[src/rtl/deser_link_pkg.sv]
// Shared link definitions: FSM state encoding and the special 10-bit control words
// used by both the receive-side and transmit-side link controllers.
package deser_link_pkg;

    typedef enum logic [1:0] {
        WAIT_LOCK = 2'd0,
        WAIT_TAIL = 2'd1,
        NORMAL    = 2'd2
    } link_state_e;

    localparam logic [9:0] TAIL_WORD = 10'b10011_11100;
    localparam logic [9:0] IDLE_WORD = 10'b00000_11111;

endpackage

[src/rtl/deser_link_ctrl_lock_filter.sv]
// Consecutive-lock counter: stable is asserted in the cycle that completes a run of
// LOCK_STABLE lock-high samples. Any low sample or an active clear restarts the run.
module lock_filter #(
    parameter int unsigned LOCK_STABLE = 16
) (
    input  logic clk,
    input  logic rst,
    input  logic lock,
    input  logic clear,
    output logic stable
);

    localparam int unsigned CW = $clog2(LOCK_STABLE + 1);

    logic [CW-1:0] cnt_q, cnt_d;

    always_comb begin
        cnt_d = cnt_q;
        if (clear || !lock) begin
            cnt_d = '0;
        end else if (cnt_q != CW'(LOCK_STABLE)) begin
            cnt_d = cnt_q + CW'(1);
        end
    end

    // NOTE: state registers use non-blocking assignments so every flop samples pre-edge values.
    always_ff @(posedge clk) begin
        if (rst) begin
            cnt_q <= '0;
        end else begin
            cnt_q <= cnt_d;
        end
    end

    assign stable = (cnt_d == CW'(LOCK_STABLE));

endmodule

[src/rtl/deser_link_ctrl.sv]
// Receive-side link controller: waits for stable lock, hunts for TAIL_WORD, then forwards
// non-idle payload words. Optional RxWordCnt output is built when DERX_WORD_CNT_EN is defined.
module deser_link_ctrl
    import deser_link_pkg::*;
#(
    parameter int unsigned LOCK_STABLE  = 16,
    parameter int unsigned TAIL_TIMEOUT = 2047
) (
    input  logic        CLK_10MHZ,
    input  logic        Rst,
    input  logic        UpSig_Lock,
    input  logic [9:0]  UpSig_Dout,
    output logic        sync_success,
    output logic [9:0]  DataOut,
    output logic        DataOutEn,
`ifdef DERX_WORD_CNT_EN
    output logic [15:0] RxWordCnt,
`endif
    output logic        link_err
);

    // Timeout fires on the TAIL_TIMEOUT-th cycle spent in WAIT_TAIL.
    localparam logic [10:0] TMO_LAST = 11'(TAIL_TIMEOUT - 1);

    link_state_e state_q, state_d;
    logic [10:0] tmo_q, tmo_d;
    logic [9:0]  data_q, data_d;
    logic        en_q, en_d;
    logic        err_q, err_d;
    logic        sync_q;
    logic        lock_stable;

    lock_filter #(
        .LOCK_STABLE(LOCK_STABLE)
    ) u_lock_filter (
        .clk    (CLK_10MHZ),
        .rst    (Rst),
        .lock   (UpSig_Lock),
        .clear  (state_q != WAIT_LOCK),
        .stable (lock_stable)
    );

    // NOTE: every output of this block gets a default first, so no path can infer a latch.
    always_comb begin
        state_d = state_q;
        tmo_d   = '0;
        data_d  = data_q;
        en_d    = 1'b0;
        err_d   = 1'b0;
        unique case (state_q)
            WAIT_LOCK: begin
                if (lock_stable) state_d = WAIT_TAIL;
            end
            WAIT_TAIL: begin
                // Lock loss outranks both tail detection and timeout.
                if (!UpSig_Lock) begin
                    state_d = WAIT_LOCK;
                end else if (UpSig_Dout == TAIL_WORD) begin
                    state_d = NORMAL;
                end else if (tmo_q >= TMO_LAST) begin
                    state_d = WAIT_LOCK;
                    err_d   = 1'b1;
                end else if (tmo_q != '1) begin
                    tmo_d = tmo_q + 11'd1;
                end else begin
                    tmo_d = tmo_q;
                end
            end
            NORMAL: begin
                if (!UpSig_Lock) begin
                    state_d = WAIT_LOCK;
                    err_d   = 1'b1;
                end else if (UpSig_Dout != IDLE_WORD) begin
                    data_d = UpSig_Dout;
                    en_d   = 1'b1;
                end
            end
            default: state_d = WAIT_LOCK;
        endcase
    end

    always_ff @(posedge CLK_10MHZ) begin
        if (Rst) begin
            state_q <= WAIT_LOCK;
            tmo_q   <= '0;
            data_q  <= '0;
            en_q    <= 1'b0;
            err_q   <= 1'b0;
            sync_q  <= 1'b0;
        end else begin
            state_q <= state_d;
            tmo_q   <= tmo_d;
            data_q  <= data_d;
            en_q    <= en_d;
            err_q   <= err_d;
            sync_q  <= (state_d == NORMAL);
        end
    end

`ifdef DERX_WORD_CNT_EN
    logic [15:0] word_cnt_q;

    // Counts forwarded words across resyncs; only reset clears it.
    always_ff @(posedge CLK_10MHZ) begin
        if (Rst) begin
            word_cnt_q <= '0;
        end else if (en_d) begin
            word_cnt_q <= word_cnt_q + 16'd1;
        end
    end

    assign RxWordCnt = word_cnt_q;
`endif

    assign sync_success = sync_q;
    assign DataOut      = data_q;
    assign DataOutEn    = en_q;
    assign link_err     = err_q;

endmodule

[config.mk]
export PLATFORM = asap7
export DESIGN_NAME = deser_link_ctrl
export DESIGN_NICKNAME = d
export VERILOG_FILES = /design/src/rtl/deser_link_pkg.sv /design/src/rtl/deser_link_ctrl_lock_filter.sv /design/src/rtl/deser_link_ctrl.sv
export SDC_FILE = /design/constraint.sdc
export NUM_CORES = 1
export LEC_CHECK = 0
export BUFFER_PORTS_ARGS = -buffer_cell BUFx3_ASAP7_75t_R
export CAP_MARGIN = 20
export CORE_MARGIN = 0.75
export CORE_UTILIZATION = 45
export CORNER = TC
export DETAILED_ROUTE_END_ITERATION = 12
export PLACE_DENSITY = 0.72
export RECOVER_POWER = 50
export SETUP_SLACK_MARGIN = 2.0
export SYNTH_ARGS = -nofsm -noshare
export SYNTH_HDL_FRONTEND = slang
export SYNTH_SLANG_ARGS = --single-unit
export TNS_END_PERCENT = 20
[constraint.sdc]
# times in ps, capacitances in fF
create_clock -name CLK_10MHZ -period 326 [get_ports CLK_10MHZ]
set_clock_uncertainty 20 [all_clocks]
set_input_delay 97.8 -clock CLK_10MHZ [delete_from_list [all_inputs] [get_ports CLK_10MHZ]]
set_output_delay 97.8 -clock CLK_10MHZ [all_outputs]
set_load 2 [all_outputs]
After elaboration in Yosys (flattened, before gate mapping)
Index checks and enable logic that the tools add are counted. Widths: inputs -> output; s select.

Input port bits: 13. Bits in registers: 31.

Reductions and logical operators: 7. $lt $le $gt $ge: 1. Muxes and demuxes: 14. Add/sub/neg operators: 2. Bitwise gates (word level): 3. Equality and inequality tests: 8.

Operator list (count): $add 11x1->11 const B (1); $ge 11x11->1 const B (1); $ne 11x11->1 const B (1); $eq 10x10->1 const B (1); $mux 2 (5); $mux 5 (2); $ne 10x5->1 const B (1); $pmux 2 s3 (1); $add 5x1->5 const B (1); $eq 5x5->1 const B (1); $mux 1 (5); $ne 5x5->1 const B (1); $reduce_or 5->1 (1); $eq 2x2->1 const B (2); $not 1->1 (3); $reduce_and 3->1 (1); $reduce_or 3->1 (1); $eq 2x1->1 const B (1); $logic_not 2->1 (1); $pmux 1 s2 (1); $reduce_bool 2->1 (1); $logic_not 1->1 (1); $logic_or 1x1->1 (1).

Depth between registers and ports, before layout
Gate-level depths: netlist (run 1).

Depth after elaboration: 7. Depth in mapped cells: 6. Depth with buffers taken out: 4.

Modules after synthesis
Synthesis (run 1) repeated with hierarchy kept, for this count alone.

Cells, all modules: 165. Area, all modules: 21.520 µm².

Modules (own cells, without submodules): deser_link_ctrl (area each 18.210 µm², times used 1, cells an instance 140, sequential area each 7.290 µm²); lock_filter (area each 3.310 µm², times used 1, cells an instance 25, sequential area each 1.458 µm²).

Worst setup path before layout (run 1)
No wires, ideal clock.

Path kind: input to register. From: input UpSig_Dout[1]. To: register state_q[0]. Stages on the path: 5. Setup slack: 50.4 ps. Path buffers: 1. Setup time: 5.8 ps. Arrival: 249.8 ps. Data required time: 300.2 ps. Cells stage by stage: INVx1 AND5x1 AOI211x1 BUFx2 AO22x2.

Word-level cells in the longest chain between the ends: 4.

Ends and longest elaborated chain: from (decl) (line deser_link_ctrl.sv:12) `input logic [9:0] UpSig_Dout,`; $eq 10x10->1 (line deser_link_ctrl.sv:58) `end else if (UpSig_Dout == TAIL_WORD) begin`; $mux 2 (line deser_link_ctrl.sv:58); $mux 2 (line deser_link_ctrl.sv:56) `if (!UpSig_Lock) begin`; $pmux 2 s3 (line deser_link_ctrl.sv:50) `unique case (state_q)`; to (signal assigned) (line deser_link_ctrl.sv:91) `state_q <= state_d;`; to (decl) (line deser_link_ctrl.sv:25) `link_state_e state_q, state_d;`.

Every way passes these cells. A chain may end at the register's enable or synchronous reset.

Worst setup path after layout (run 1)
From: register sync_q (netlist: sync_success). To: output sync_success.

RTL lines: from (decl) (line deser_link_ctrl.sv:30) `logic sync_q;`; from (signal assigned) (line deser_link_ctrl.sv:96) `sync_q <= (state_d == NORMAL);`; to (decl) (line deser_link_ctrl.sv:13) `output logic sync_success,`.

No word-level cell between the ends.

==> results_dict.tcl, run 1 <==
set metrics [dict create \
    m2_length_um 128 \
    grt.busiest_layer "M2" \
    drive_gt1_share_pct 35.08 \
    drc 0 \
    synth_nets 176 \
    postCtsHoldBufs 0 \
    postCtsResizedCells 0 \
    ys.warnings.count 1 \
    clockBufferDepth 2 \
    reg2reg_from "tmo_q[7]" \
    synth_xor_area_share_pct 2.971 \
    hold_viol_final 0 \
    avgRoutedWirePerCell_um 1.386 \
    grt_max_degree 13 \
    rows 25 \
    instances_no_fill 241 \
    yosys.area_share.adder_pct 0 \
    power.clock.fraction_pct 38.3 \
    synth_cell_types 31 \
    grt_setup_unrepaired "no" \
    placed_cells 233 \
    worst_hold_slack_ps 32.43 \
    cts-root-buf "BUFx2" \
    cp.required_ps 208 \
    gr-usage-m3_pct 12.58 \
    p_sw_mw 0.04258 \
    avgViaCountPerCell 6.054 \
    async_flop_share_pct 0 \
    clock_sinks 30 \
    end_kind "primary output" \
    arrival_ps 176 \
    drv_slew 0 \
    grtUsageTotal_pct 6.506 \
    yosys.area.top_type "DFFHQNx1" \
    switching_share_pct 22.13 \
    dp_hpwl_um 263.4 \
    post-synth-top-count-cell "DFFHQNx1" \
    synthSimpleGateAreaFrac_pct 25.73 \
    die_x_um 8.427 \
    worstHoldStart "DataOut[0]" \
    cts_max_level 2 \
    wl_m3_um 157 \
    cts.clk_slew.worst_paths_ps 29 \
    grt_pass1_wl_um 580 \
    synth.cell_area_um2 21.59 \
    first_pass_iters 4 \
    synth_common_cells "30 x DFFHQNx1, 26 x INVx1, 13 x NOR2x1, 8 x AND3x2, 8 x OAI21x1" \
    synth.area.top_cells "DFFHQNx1 41%, AOI221x1 5.7%, INVx1 5.3%" \
    route.m4.wl_um 27 \
    critPathMaxFanout 5 \
    start_kind "register" \
    m4_usage_pct 2.222 \
    cpMaxStageDelayCell "DFFHQNx1" \
    ant_nets 0 \
    ioPinCount 26 \
    max_cap_violations 0 \
    hold_class "register to register" \
    fin_util_pct 54.50 \
    slowest_delay_ps 70 \
    overflow 0 \
    p_int_mw 0.1498 \
    gp_congestion 0.5175 \
    status "completed" \
    setup_viol 0 \
    via_count 1459 \
    postSynthAreaPerCell_um2 0.1325 \
    total_leakage_power_nw 22.82 \
    diodes 0 \
    die-area_um2 71.01 \
    synth_comb_area_leader "simple AND/OR/NAND/NOR gates" \
    drtIter0Drc 35 \
    core_area_um2 46.66 \
    cts_made_buffers 5 \
    post_dp_cell_area_um2 24.77 \
    syn_to_final_growth_pct 17.76 \
    period_share_pct 90.27 \
    tns_ps 0 \
    ys_seq_elements 30 \
    grt_pass1_vias 1428 \
    design_area_um2 25.43 \
    max_freq_mhz 3398 \
    grt_util_m2_pct 14.11 \
    insertion_delay_ps 49 \
    synth_compound_area_share_pct 21.88 \
    crit_chain "INVx1 -> BUFx3" \
    synth_ff_type "DFFHQNx1" \
    seqPwrFrac_pct 56.7 \
    synth_seq_area_share_pct 40.51 \
    io_buffers 25 \
    p_per_area_nw_per_um2 7567 \
    cts_tree "built" \
    fp.dieH_um 8.427 \
    yosys.area.top_type_share_pct 40.51 \
    p_total_mw 0.1924 \
    p_comb_share_pct 5.1 \
    fin_ws_ps 31.71 \
    postCtsSetupBuffers 0 \
    peakVddDrop_mv 1.423 \
    crit_type "register to primary output" \
    wl_um 334 \
    startpoint "sync_success" \
    period_minus_slack_ps 294.3 \
    post-place-ws_ps 39.44 \
    start_util_pct 46.28 \
    tightest_slew_ps 64.24 \
    syn_inst 163 \
    final_nets 203 \
    max-slew-margin-rel_pct 79.93 \
]
==> routing by layer <==
metal	up-vias	part of all wire, %
M1	613	-
M2	743	38
M3	82	47
M4	21	8.1
M5	0	6.3
M6	0	0
M7	-	0
==> layout make-up <==
class                           instances  area [µm²]
Fill cell                             257       21.23
Clock buffer                            8      0.7582
Inverter                               27       1.181
Tap cell                               50       1.458
Timing Repair Buffer                   28       2.362
Sequential cell                        30       8.748
Multi-Input combinational cell         98       10.92
==> sequential cells by signal, summed over array words and instances (netlist names) <==
name,cells
DataOut,10
DataOutEn,1
link_err,1
state_q,1
sync_success,1
tmo_q,11
u_lock_filter.cnt_q,5
==> power by group through the flow <==
stage          Combinational, mW  Sequential (mW)  Clock [mW]
2_1_floorplan            0.00559            0.114           0
3_3_place_gp             0.00980            0.114           0
3_5_place_dp             0.00995            0.114           0
4_1_cts                  0.00998            0.109      0.0750
5_1_grt                   0.0103            0.109      0.0789
6_report                 0.00974            0.109      0.0736
==> path summary, 6_finish.rpt <==
path                  endpoint  slack (ps)  cells after the start
setup / recovery  sync_success          32                      2
hold reg to reg     DataOut[0]          32                      1
setup reg to reg      tmo_q[4]          44                      4
hold / removal      DataOut[0]          32                      1
==> worst max-delay path, delay by kind of cell (launching register included) <==
kind	cells	cell delay, ps
buffers and inverters	2	57
flip-flops	1	70
==> placed cells by master, fill, tap and decap left out <==
master,count
OA21x2,3
AND3x2,8
OR3x2,1
XOR2x2,1
AO22x2,1
AND3x1,4
NOR3x1,1
OR4x1,2
AND2x2,6
BUFx3,22
OAI21x1,8
BUFx2,12
AND5x1,1
AOI211x1,2
OA211x2,4
NOR2x1,13
AOI221x1,6
OR2x2,1
DFFHQNx1,30
AND4x1,5
AO21x1,4
BUFx10,1
OR5x1,2
XNOR2x2,3
OR3x1,7
AOI21x1,7
BUFx4f,1
NAND2x1,4
INVx1,27
AO22x1,1
AND4x2,3
==> logic make-up (layout without fill, tap and decap cells) <==
logic type	Yosys count	in the layout
buf+inv	35	63
flops	30	30
compound gates	36	36
xor+xnor	4	4
simple gates	58	58
Power figures use the tool's default switching activity.
==> inputs of run 2 (changes only) <==
Settings changed: CORE_ASPECT_RATIO set to 1.4.
==> run 2 against run 1 <==
Cell count grew 4.1%. First-iteration DRC count up 5.7%. Via count increased by 1.1%. Combinational power up 1%. Critical path depth unchanged. Die area up 0.41%. Non-clock buffer count stayed put. Sequential cell count unchanged. Power up 0.52%. Wire length rose by 12%. Fmax fell by 1.6%. Global-route usage is 0.33 points higher.
==> results_dict.tcl, run 2 (same netlist as run 1, synthesis figures left out) <==
set metrics [dict create \
    tightest_slew_ps 104.7 \
    drc 0 \
    grt_pass1_vias 1484 \
    crit_chain "INVx1 -> BUFx3" \
    avgViaCountPerCell 5.876 \
    final_cell_mix "30 x DFFHQNx1, 27 x INVx1, 23 x BUFx3" \
    reg2reg_from "tmo_q[3]" \
    fin_ws_ps 26.84 \
    dp_hpwl_um 288.1 \
    diodes 0 \
    via_count 1475 \
    m2_length_um 135 \
    cts-root-buf "BUFx2" \
    grt_setup_unrepaired "no" \
    r2r_slack_ps 49 \
    cts_max_level 2 \
    max_freq_mhz 3343 \
    start_kind "register" \
    die-area_um2 71.30 \
    total_leakage_power_nw 22.89 \
    grtUsageTotal_pct 6.838 \
    postCtsHoldBufs 0 \
    first_pass_iters 2 \
    cp_num_buf_inv 2 \
    r2r_end "tmo_q[4]" \
    rows 30 \
    grt_pass1_wl_um 614 \
    end_kind "primary output" \
    period_share_pct 91.77 \
    ant_nets 0 \
    ioPinCount 26 \
    overflow 0 \
    startpoint "sync_success" \
    post_dp_cell_area_um2 25.06 \
    reg2regPathDepth 4 \
    wl_m3_um 199 \
    hold_viol_final 0 \
    peakVddDrop_mv 3.219 \
    hold_class "register to register" \
    cts_made_buffers 5 \
    design_area_um2 25.73 \
    setup_viol 0 \
    critPathMaxFanout 5 \
    status "completed" \
    drtIter0Drc 37 \
    arrival_ps 181 \
    io_buffers 25 \
    cpMaxStageDelayCell "DFFHQNx1" \
    drive_gt1_share_pct 35.08 \
    core_area_um2 47.24 \
    die_x_um 7.354 \
    clockBufferDepth 2 \
    crit_type "register to primary output" \
    drv_slew 0 \
    cts.clk_slew.worst_paths_ps 30 \
    slowest_delay_ps 70 \
    syn_to_final_growth_pct 19.18 \
    max-slew-margin-rel_pct 67.28 \
    fp.dieH_um 9.696 \
    cts_tree "built" \
    post-place-ws_ps 22.54 \
    postCtsResizedCells 0 \
    start_util_pct 45.71 \
    tns_ps 0 \
    cp.required_ps 208 \
    cp.depth 2 \
    final_nets 203 \
    postCtsSetupBuffers 0 \
    period_minus_slack_ps 299.2 \
    insertion_delay_ps 50 \
    crit_path_end "sync_success" \
    max_cap_violations 0 \
    placed_cells 243 \
    fillers 246 \
    p_per_area_nw_per_um2 7516 \
    regMostFlops "tmo_q" \
    clock_sinks 30 \
    gp_congestion 0.4794 \
    wl_um 373 \
    largest_reg_flops 11 \
    route.m4.wl_um 30 \
    instances_no_fill 251 \
    p_total_mw 0.1934 \
    final_common_cell "DFFHQNx1" \
    avgRoutedWirePerCell_um 1.486 \
    crit_family "flip-flops" \
    grt_max_degree 13 \
]
## run 2: cell count changes in the layout (fill, tap and decap cells not counted)
cell and change:
BUFx3 +1, BUFx2 -1
## run 2: metal layers
layer  vias up  global-route usage [%]  part of all wire [%]
M7           -                       0                     0
M6           0                       0                     0
M5           0                   2.113                   2.1
M4          10                   3.127                   8.0
M3          58                   14.97                    53
M2         794                   12.82                    36
M1         613                       -                     -
## run 2: worst register-to-register path, delay by kind of cell (launching register included)
| kind | cells | stage delay [ps] |
|---|---|---|
| and+or+nand+nor | 2 | 98 |
| DFF | 1 | 72 |
| AOI/OAI and AO/OA | 1 | 49 |
| xor gates and xnor gates | 1 | 31 |
## run 2: cell type report
class	count	area (µm²)	share of cell area, %
well taps	60	1.750	6.799
repair buffers	28	2.377	9.235
flip-flops and latches	30	8.748	33.99
inverters	27	1.181	4.589
clock buffers	8	0.7582	2.946
multi-input cells	98	10.92	42.44
## run 2: how the worst min path moves through the flow
stage                    start         end  cells past startpoint
floorplan           DataOut[2]  DataOut[2]                      1
global placement    DataOut[4]  DataOut[4]                      1
finish              DataOut[4]  DataOut[4]                      1
CTS                 DataOut[4]  DataOut[4]                      1
detailed placement  DataOut[4]  DataOut[4]                      1
global route        DataOut[2]  DataOut[2]                      1
## run 2: stage by stage
stage | util [%] | hold WS [ps]
CTS | 54.66 | 32.24
global route | 54.48 | 34.42
finish | 54.48 | 32.27
detailed placement | 53.06 | 33.09
global placement | 53.06 | 32.79
floorplan | - | 31.36
## run 2: report_power, final
part,switching [mW],internal (mW),leakage [nW]
Clock,0.0376,0.0369,0.853
Combinational,0.00538,0.00446,15.5
Sequential,0.000611,0.108,6.57
